==> config.mk <==
export PLATFORM = ihp-sg13g2
export DESIGN_NAME = mmio_store_port
export DESIGN_NICKNAME = d
export VERILOG_FILES = /design/src/rtl/mmio_pkg.sv /design/src/rtl/sync_fifo.sv /design/src/rtl/mmio_store_port.sv
export SDC_FILE = /design/constraint.sdc
export NUM_CORES = 1
export LEC_CHECK = 0
export ABC_AREA = 1
export BUFFER_PORTS_ARGS = -buffer_cell sg13g2_buf_2
export CAP_MARGIN = 15
export CORE_MARGIN = 30
export CORE_UTILIZATION = 35
export DETAILED_ROUTE_END_ITERATION = 8
export PLACE_DENSITY = 0.57
export SLEW_MARGIN = 20
export SYNTH_ARGS = -nofsm -noshare
export SYNTH_HDL_FRONTEND = slang
export SYNTH_HIERARCHICAL = 1
export SYNTH_SLANG_ARGS = --single-unit
export TNS_END_PERCENT = 5
==> constraint.sdc <==
create_clock -name clk -period 4.05 [get_ports clk]
set_input_delay 0.6075 -clock clk [delete_from_list [all_inputs] [get_ports clk]]
set_output_delay 0.6075 -clock clk [all_outputs]
set_load 0.005 [all_outputs]
==> src/rtl/mmio_pkg.sv <==
// Shared types and constants for the MMIO store port: FSM states, register offsets, default window base.
// Also carries the window-hit helper used by the decode.
package mmio_pkg;

  typedef enum logic [1:0] {
    RUN   = 2'd0,
    DRAIN = 2'd1,
    DONE  = 2'd2
  } mmio_state_t;

  localparam logic [7:0]  MMIO_TX_OFS   = 8'h00;
  localparam logic [7:0]  MMIO_HALT_OFS = 8'hFC;
  localparam logic [31:0] MMIO_BASE     = 32'h0000_FF00;

  // The window is one 256-byte page; only the page bits take part in the match.
  function automatic logic mmio_hit(input logic [31:0] adr, input logic [31:0] base);
    return adr[31:8] == base[31:8];
  endfunction

endpackage

==> src/rtl/sync_fifo.sv <==
// Synchronous FIFO, registered storage with combinational head read; push visible at the output after one edge.
// Caller must not push when full unless popping the same cycle; full+push+pop writes the slot being vacated.
module sync_fifo #(
  parameter int WIDTH = 32,
  parameter int DEPTH = 8
) (
  input  logic                     clk,
  input  logic                     rst,
  input  logic                     push,
  input  logic [WIDTH-1:0]         push_dat,
  input  logic                     pop,
  output logic [WIDTH-1:0]         head_dat,
  output logic                     full,
  output logic                     empty,
  output logic [$clog2(DEPTH):0]   count
);

  localparam int AW = $clog2(DEPTH);
  localparam logic [AW:0] PTR_ONE = {{AW{1'b0}}, 1'b1};

  logic [AW:0]      wr_ptr;
  logic [AW:0]      rd_ptr;
  logic [WIDTH-1:0] mem [DEPTH];

  // Storage is reset too so the head word reads zero straight out of reset.
  always_ff @(posedge clk or negedge rst) begin
    if (!rst) begin
      wr_ptr <= '0;
      rd_ptr <= '0;
      for (int i = 0; i < DEPTH; i++) begin
        mem[i] <= '0;
      end
    end else begin
      if (push) begin
        mem[wr_ptr[AW-1:0]] <= push_dat;
        wr_ptr              <= wr_ptr + PTR_ONE;
      end
      if (pop) begin
        rd_ptr <= rd_ptr + PTR_ONE;
      end
    end
  end

  // Extra MSB on each pointer distinguishes full from empty when the index bits match.
  assign empty    = (wr_ptr == rd_ptr);
  assign full     = (wr_ptr[AW-1:0] == rd_ptr[AW-1:0]) && (wr_ptr[AW] != rd_ptr[AW]);
  assign count    = wr_ptr - rd_ptr;
  assign head_dat = mem[rd_ptr[AW-1:0]];

endmodule

==> src/rtl/mmio_store_port.sv <==
// MMIO store port: decodes core stores into a TX FIFO (drained over valid/ready) and a HALT register; out_valid one edge after a TX store.
// TX stores are dropped (and counted) when full and not popping; done rises once halted and drained. Optional tx_count via MMIO_STORE_COUNT_EN.
module mmio_store_port
  import mmio_pkg::*;
#(
  parameter logic [31:0] BASE_ADDR = MMIO_BASE,
  parameter int          DEPTH     = 8
) (
  input  logic        clk,
  input  logic        rst,
  input  logic        mem_write,
  input  logic [31:0] data_adr,
  input  logic [31:0] write_data,
  output logic        out_valid,
  output logic [31:0] out_data,
  input  logic        out_ready,
  output logic        halted,
  output logic        done,
  output logic [31:0] exit_code,
  output logic        overflow,
  output logic [7:0]  drop_count,
  output logic [31:0] tx_count
);

  localparam int CW = $clog2(DEPTH) + 1;

  mmio_state_t state;
  mmio_state_t state_nxt;

  logic          hit;
  logic          tx_st;
  logic          halt_st;
  logic          push_req;
  logic          push_acc;
  logic          push_drop;
  logic          pop;
  logic          fifo_full;
  logic          fifo_empty;
  logic [CW-1:0] fifo_count;
  logic          halt_capture;

  assign hit     = mmio_hit(data_adr, BASE_ADDR);
  assign tx_st   = mem_write && hit && (data_adr[7:0] == MMIO_TX_OFS);
  assign halt_st = mem_write && hit && (data_adr[7:0] == MMIO_HALT_OFS);

  assign out_valid = !fifo_empty;
  assign pop       = out_valid && out_ready;

  // A pop in the same cycle frees a slot, so a full FIFO still takes the push.
  assign push_req  = tx_st && (state == RUN);
  assign push_acc  = push_req && (!fifo_full || pop);
  assign push_drop = push_req && !push_acc;

  sync_fifo #(
    .WIDTH (32),
    .DEPTH (DEPTH)
  ) u_fifo (
    .clk      (clk),
    .rst      (rst),
    .push     (push_acc),
    .push_dat (write_data),
    .pop      (pop),
    .head_dat (out_data),
    .full     (fifo_full),
    .empty    (fifo_empty),
    .count    (fifo_count)
  );

  always_ff @(posedge clk or negedge rst) begin
    if (!rst) begin
      state <= RUN;
    end else begin
      state <= state_nxt;
    end
  end

  always_comb begin
    state_nxt    = state;
    halt_capture = 1'b0;
    case (state)
      RUN: begin
        if (halt_st) begin
          state_nxt    = DRAIN;
          halt_capture = 1'b1;
        end
      end
      // Registered count: done lags the final pop by one edge.
      DRAIN: begin
        if (fifo_count == '0) begin
          state_nxt = DONE;
        end
      end
      DONE:    state_nxt = DONE;
      default: state_nxt = RUN;
    endcase
  end

  assign halted = (state != RUN);
  assign done   = (state == DONE);

  always_ff @(posedge clk or negedge rst) begin
    if (!rst) begin
      exit_code  <= '0;
      overflow   <= 1'b0;
      drop_count <= '0;
    end else begin
      if (halt_capture) begin
        exit_code <= write_data;
      end
      if (push_drop) begin
        overflow <= 1'b1;
        if (drop_count != 8'hFF) begin
          drop_count <= drop_count + 8'd1;
        end
      end
    end
  end

`ifdef MMIO_STORE_COUNT_EN
  always_ff @(posedge clk or negedge rst) begin
    if (!rst) begin
      tx_count <= '0;
    end else if (push_acc) begin
      tx_count <= tx_count + 32'd1;
    end
  end
`else
  assign tx_count = '0;
`endif

endmodule
==> After elaboration in Yosys (flattened, before gate mapping) <==
Index checks and enable logic that the tools add are counted.
Widths: inputs -> output; s select.
{ "totals": {"ff_bits": 307, "in_bits": 68, "wordCells": 63} }
{ "op_classes": {"addsub": 4, "n_lt_le_gt_ge": 3, "eq_ne": 10, "muxes": 11, "n_bitwise": 2, "reduce_logical": 19} }
{ "ops": {"columns": ["operator", "count"], "rows": [
  ["$bwmux 256", 1],
  ["$bmux 32 s3", 1],
  ["$demux 32 s3", 1],
  ["$mux 32", 3],
  ["$eq 24x8->1 const B", 1],
  ["$logic_and 1x1->1", 9],
  ["$add 4x1->4 const B", 2],
  ["$add 8x1->8 const B", 1],
  ["$eq 8x8->1 const B", 1],
  ["$ge 4x4->1 const B", 2],
  ["$logic_not 8->1", 1],
  ["$ne 8x8->1 const B", 1],
  ["$not 3->4", 2],
  ["$pmux 2 s3", 1],
  ["$eq 4x4->1", 1],
  ["$logic_not 4->1", 1],
  ["$lt 4x1->1 const B", 1],
  ["$mux 2", 2],
  ["$ne 2x2->1 const B", 2],
  ["$reduce_and 2->1", 2],
  ["$sub 4x4->4", 1],
  ["$eq 3x3->1", 1],
  ["$logic_not 1->1", 3],
  ["$eq 2x1->1 const B", 1],
  ["6 further kinds", 7]
]} }

==> Logic depth before layout (Yosys ltp) <==
Gate-level depths: netlist (run 1).
{ "depth": {"depth_word": 8, "ltp_mapped": 16, "ltp_nobuf": 14} }

==> Cells and area by module <==
The synthesis (run 1) kept the hierarchy.
{ "modules_own_cells": {"columns": ["mod", "n_inst", "cells_per_inst", "area_per_inst_um2", "seq_area_each_um2"], "rows": [
  ["sync_fifo", 1, 1388, 24666.7, 12933.0],
  ["mmio_store_port", 1, 292, 4091.5, 2106.5]
]} }

==> Worst setup path after synthesis (run 1) <==
Ideal clock, no wire load.
{ "synth_timing": {"path_kind": "input port to flip-flop", "from": "input out_ready", "to": "register u_fifo/mem[37] in the netlist's numbering", "setup_ps": 128, "arrival_time_ps": 1742, "required_ps": 3922, "slack_ps": 2180, "cell_stages": 8, "path_cell_list": "nor2b_1 nor2b_1 nor4_1 nor2b_2 nand2b_2 buf_8 buf_16 o21ai_1"} }
{ "synth_between": {"elab_chain_len": 3} }
{ "synth_lines": {"columns": ["element", "line_no", "rtl"], "rows": [
  ["start: declaration", "mmio_store_port.sv:16", "input logic out_ready,"],
  ["$logic_and 1x1->1", "mmio_store_port.sv:47", "assign pop = out_valid && out_ready;"],
  ["$logic_or 1x1->1", "mmio_store_port.sv:51", "assign push_acc = push_req && (!fifo_full || pop);"],
  ["$logic_and 1x1->1", "mmio_store_port.sv:51", null],
  ["via push_acc", "mmio_store_port.sv:34", "logic push_acc;"],
  ["end signal: indexed assignment", "sync_fifo.sv:35", "mem[wr_ptr[AW-1:0]] <= push_dat;"],
  ["end: declaration", "sync_fifo.sv:23", "logic [WIDTH-1:0] mem [DEPTH];"]
]} }
The timed path passes the listed nets, and every way through them passes these cells.
A chain may end at the register's enable or synchronous reset.

==> Worst setup path after layout (run 1) <==
{ "layout_timing": {"from": "register u_fifo.rd_ptr[0]", "to": "output out_data[15]"} }
{ "layout_between": {"elab_chain_len": 4} }
{ "layout_lines": {"columns": ["element", "line_no", "rtl"], "rows": [
  ["start: declaration", "sync_fifo.sv:22", "logic [AW:0] rd_ptr;"],
  ["start signal: assignment", "sync_fifo.sv:39", "rd_ptr <= rd_ptr + PTR_ONE;"],
  ["$not 3->4 (implied by the code)", "sync_fifo.sv:48", "assign head_dat = mem[rd_ptr[AW-1:0]];"],
  ["$bmux 32 s3", "sync_fifo.sv:48", null],
  ["$mux 32 (implied by the code) (2 in a row)", "sync_fifo.sv:48", null],
  ["end: declaration", "mmio_store_port.sv:15", "output logic [31:0] out_data,"]
]} }
No other way between the ends. The select of a mux whose other input is x is not followed.

==> reports/qor.yml, run 1 <==
status: "completed"
grt_usage_pct: 6.728
fin_crit_ps: 2933
nFillCells: 5234
yosysTopAreaCellShare_pct: 52.30
synth_seq_cells: 307
finalSetupViolCount: 0
cp_max_fo: 8
critPathKind: "register to output port"
cts-buffers-inserted: 48
grt_pass1_wl_um: 95080
dieArea_um2: 120200
clock-sinks: 307
drt-vias-per-instance: 6.170
fin_worst_skew_ps: 7.908
crit_start: "u_fifo/rd_ptr[0]"
hp-start: "overflow"
cp.arrival_ps: 2330
synthDistinctLibCells: 38
r2r_start: "u_fifo/rd_ptr[0]"
nets: 2028
nWellTaps: 0
metal3_length_um: 28960
wl_metal2_um: 32780
areaGrowthSynthToFinish_pct: 7.685
dp_hpwl_um: 48750
drive_gt1_share_pct: 14.80
synthFlopType: "dfrbpq_1"
drc: 0
cts_resized: 0
tns_ps: 0
grt_pass1_vias: 12840
fmax_mhz: 340.9
die_x_um: 346.6
syn_area_um2: 28760
h-tree-depth: 3
wl_per_cell_um: 32.10
fp-row-count: 75
vdd_drop_max_v: 0.003285
postLayoutCoreUtil_pct: 38.18
cellPowerDensity_nw_per_um2: 273.7
critical_path_required_ps: 3440
gp_congestion: 0.5126
dp.cells: 1910
yosysWarnings: 4
route.metal4.wl_um: 1117
hold_violations: 0
synth_area_leaders: "dfrbpq_1 52%, nand2_1 9.1%, o21ai_1 8.5%"
endpoint_kind: "output port"
rsz0062_at_grt: "false"
tritoncts: "built"
ys_seq_area_share_pct: 52.30
final_cell_mix: "359 x nand2_1, 307 x dfrbpq_1, 269 x o21ai_1, 195 x buf_1, 145 x buf_2"
worst-slew-pin-transition_ps: 505.7
post-cts-setup-buffers: 0
final_common_cell: "nand2_1"
layout.cells.non_filler: 1960
die_y_um: 346.6
postCtsHoldBufs: 0
cts-root-buf: "buf_16"
ant_nets: 0
startpoint_type: "register"
drv_fanout: 0
min_period_over_period_pct: 72.43
antenna_found_initial: 0
synth.largest_area_cell: "dfrbpq_1"
p_leak_uw: 3.264
cts.clk_slew.worst_paths_ps: 20
slew_headroom_pct: 79.83
wirelength_um: 62910
first_iter_violations: 588
synth_cells: 1680
design.core.area_um2: 81100
numPortBuffers: 143
finalMaxSlewViolations: 0
first_pass_iters: 5
power_uw: 8476
grt_max_degree: 9
worstSkewPairLatency_ps: 270
n_antenna_cell: 0
grt_overflow_total: 0
vias: 12090
hp-class: "register to register"
initial_core_util_pct: 35.46
drv_cap: 0
synth_area_per_cell_um2: 17.12
clock_path_buffers: 3
io_pins: 176
-- per-stage QoR --
stage                     cell area (um2)  hold slack, ps  worst slack [ps]
after global placement              28700           275.1              1231
after detailed placement            28700           274.8              1170
final                               30970           276.7              1117
after CTS                           30970           281.9              1052
after global routing                30970           294.2             845.4
after floorplan                     28980           263.7              2180
-- cells in the mapped netlist (all sizes together) (14+ instances only) --
master  number
inv         91
nor2b       67
buf        141
nand3       58
nor4        14
nor3        51
nor2       123
a21oi       78
nand2b      27
a21o        28
nand2      390
dfrbpq     307
o21ai      269
-- per-layer routing --
metal / up-vias / part of all wire (%) / track usage (%)
Metal1: 6230 / - / -
Metal2: 5705 / 52 / 15.94
Metal5: - / 0.084 / 0
Metal3: 154 / 46 / 11.39
Metal4: 5 / 1.8 / 0
-- final timing paths --
| check | endpoint | slack [ps] | cells after the start |
|---|---|---|---|
| setup / recovery | out_data[15] | 1120 | 12 |
| hold / removal | overflow | 280 | 1 |
| setup reg to reg | u_fifo/mem[142] | 1240 | 15 |
| hold reg to reg | overflow | 280 | 1 |
| max in group asynchronous | u_fifo/mem[118] | 2330 | 6 |
| min in group asynchronous | u_fifo/mem[199] | 740 | 2 |
-- cell families (layout without fill, tap and decap cells) --
family                 after synthesis  after routing  share of synthesized area, %
multiplexers                         7              7                        0.4416
flip-flops                         307            307                         52.30
buffers and inverters              232            481                         12.43
AO/OA/AOI/OAI                      377            377                         12.65
AND/OR/NAND/NOR                    742            742                         21.45
other                                1             32                       0.02524
XOR/XNOR                            14             14                        0.7066
-- cell type report --
class | instances | area [um2] | area share, %
timing repair buffer | 340 | 2731 | 8.818
inverter | 91 | 560.7 | 1.810
clock buffer | 50 | 2268 | 7.324
sequential | 307 | 15040 | 48.56
multi-input combinational | 1140 | 10140 | 32.73
tie | 32 | 232.2 | 0.7499
-- power by group --
group | internal, uW | total, uW | switching (uW)
Sequential | 4130 | 4150 | 19.9
Combinational | 551 | 1610 | 1050
Clock | 1800 | 2720 | 922
Total | 6480 | 8480 | 2000
-- state kept, by name (all words and copies together) (netlist names) --
signal / cells
exit_code: 32
drop_count: 8
u_fifo/mem: 256
overflow: 1
u_fifo/rd_ptr: 4
state: 2
u_fifo/wr_ptr: 4
-- worst max-delay path: stages, from the launching register on --
cell,delay [ps]
dfrbpq_1,180
buf_1,240
buf_1,240
buf_1,200
buf_1,200
buf_1,200
buf_1,190
buf_1,170
nor2_1,70
nor3_1,100
nor4_1,60
nor2_1,100
buf_2,110
No activity file was read; power rests on OpenSTA's default activity.
==> run 2: changes to the inputs <==
Clock period 4.05 ns to 2.9 ns, I/O delays scaled along.
==> run 2 against run 1 <==
Against the previous run:
- clock skew is 2.3 ps lower
- largest cell class unchanged
- wire length up 2.0%
- first-iteration DRC count decreased by 0.34%
- clock-buffer cell count is the same
- die area stayed put
- worst setup slack got worse by 650 ps
==> reports/qor.yml, run 2 (synthesized netlist as in run 1, its figures left out) <==
cts-buffers-inserted: 48  # unchanged
critPathKind: "register to output port"
worst-slew-pin-transition_ps: 396.4  # -109.3 ps
postLayoutCoreUtil_pct: 38.41  # +0.23 points
die_x_um: 346.6  # unchanged
clock-sinks: 307  # unchanged
slew_headroom_pct: 84.19  # +4.4 points
drc: 0  # unchanged
pre_cts_ws_ps: 575.8  # -594.6 ps
final.setup.worst_slack_ps: 462.0  # -654.5 ps
grt_pass1_wl_um: 95660  # +0.61%
tritoncts: "built"
largest-register: "u_fifo/mem"
hold_violations: 0  # unchanged
postCtsHoldBufs: 0  # unchanged
gp_congestion: 0.5125  # about the same
first_pass_iters: 4  # -1
antenna_found_initial: 0  # unchanged
io_pins: 176  # unchanged
grt_overflow_total: 0  # unchanged
min_period_over_period_pct: 84.07
p_leak_uw: 3.274  # +0.29%
drv_fanout: 0  # unchanged
largest_reg_flops: 256  # unchanged
worstSkewPairLatency_ps: 270  # about the same
critical_path_required_ps: 2470  # -970 ps
drv_cap: 0  # unchanged
first_iter_violations: 586  # -0.34%
nets: 2037  # +0.44%
finalSetupViolCount: 0  # unchanged
fin_crit_ps: 2438
grt_pass1_vias: 12670  # -1.3%
post-cts-setup-buffers: 0  # unchanged
dieArea_um2: 120200  # unchanged
final_common_cell: "nand2_1"
drt-vias-per-instance: 6.206  # +0.58%
hp-start: "overflow"
crit_family: "buffers and inverters"
cp_max_fo: 8  # unchanged
path_cells: "buf_1 > inv_8 > nor2_2 > buf_1 > buf_1 > a21oi_1 > o21ai_1 > a21oi_1 > nor2_1 > buf_2"
fmax_mhz: 410.2
critPathBufInv: 5  # -3
cts.clk_slew.worst_paths_ps: 20  # about the same
cts-root-buf: "buf_16"
cts_resized: 0  # unchanged
final_cell_mix: "359 x nand2_1, 307 x dfrbpq_1, 269 x o21ai_1, 174 x buf_1, 166 x buf_2"
numPortBuffers: 143  # unchanged
cp.arrival_ps: 2000  # -330 ps
finalMaxSlewViolations: 0  # unchanged
initial_core_util_pct: 35.46  # unchanged
top_regs: "u_fifo/mem (256), exit_code (32), drop_count (8)"
die_y_um: 346.6  # unchanged
fin_worst_skew_ps: 5.648  # -2.260 ps
design.core.area_um2: 81100  # unchanged
wl_per_cell_um: 32.59  # +1.5%
drive_gt1_share_pct: 16.25  # +1.5 points
dp_hpwl_um: 49380  # +1.3%
h-tree-depth: 3  # unchanged
fp-row-count: 75  # unchanged
clock_path_buffers: 3  # unchanged
vias: 12220  # +1.0%
status: "completed"
grt_usage_pct: 6.846  # +0.12 points
nWellTaps: 0  # unchanged
nFillCells: 5154  # -1.5%
critPathMostFrequentCell: "buf_1"
vdd_drop_max_v: 0.01330  # +300%
areaGrowthSynthToFinish_pct: 8.335
cellPowerDensity_nw_per_um2: 380.8  # +39%
wirelength_um: 64170  # +2.0%
n_antenna_cell: 0  # unchanged
tns_ps: 0  # unchanged
cp_slowest_cell: "buf_1"
ant_nets: 0  # unchanged
startpoint_type: "register"
endpoint_kind: "output port"
r2r_start: "u_fifo/wr_ptr[1]"
hp-class: "register to register"
rsz0062_at_grt: "false"
crit_path_max_incr_delay_ps: 310  # +70 ps
crit_start: "u_fifo/rd_ptr[1]"
grt_max_degree: 9  # unchanged
-- run 2: cell count changes in the layout (fill, tap and decap cells not counted), sizes merged --
cell  delta
buf      +9
-- run 2: area by class of cell --
class / count / area (um2) / area share, %
sequential: 307 / 15040 / 48.27
multi-input combinational: 1140 / 10140 / 32.54
timing repair buffer: 349 / 2918 / 9.365
clock buffer: 50 / 2268 / 7.280
inverter: 91 / 560.7 / 1.800
tie: 32 / 232.2 / 0.7454
-- run 2: report_power, final --
part	total (uW)	internal, uW	switching (uW)
Clock	3810	2510	1300
Sequential	5790	5770	21.4
Combinational	2270	773	1490
Total	11900	9050	2810
-- run 2: worst paths after layout --
path | endpoint | slack, ps | cells past startpoint
setup reg to reg | u_fifo/mem[15] | 810 | 15
max in group asynchronous | u_fifo/mem[187] | 1560 | 5
setup / recovery | out_data[25] | 460 | 10
hold reg to reg | overflow | 280 | 1
hold / removal | overflow | 280 | 1
min in group asynchronous | u_fifo/mem[199] | 470 | 1
-- run 2: per-stage QoR --
stage / std cells / instance area (um2) / total power, uW / hold WS, ps
after global routing: 1969 / 31160 / 12340 / 295.5
final: 1969 / 31160 / 11860 / 280.3
after detailed placement: 1919 / 28890 / 8148 / 275.2
after CTS: 1969 / 31160 / 11950 / 282.3
after global placement: 1919 / 28890 / 8140 / 275.2
after floorplan: 1711 / 28980 / 7599 / 263.7
-- run 2: layer usage --
layer / track usage (%) / vias to the layer above / routed length (um)
Metal1: - / 6261 / -
Metal2: 16.36 / 5774 / 33480
Metal5: 0 / - / 1
Metal3: 11.42 / 183 / 29190
Metal4: 0.08023 / 2 / 1488
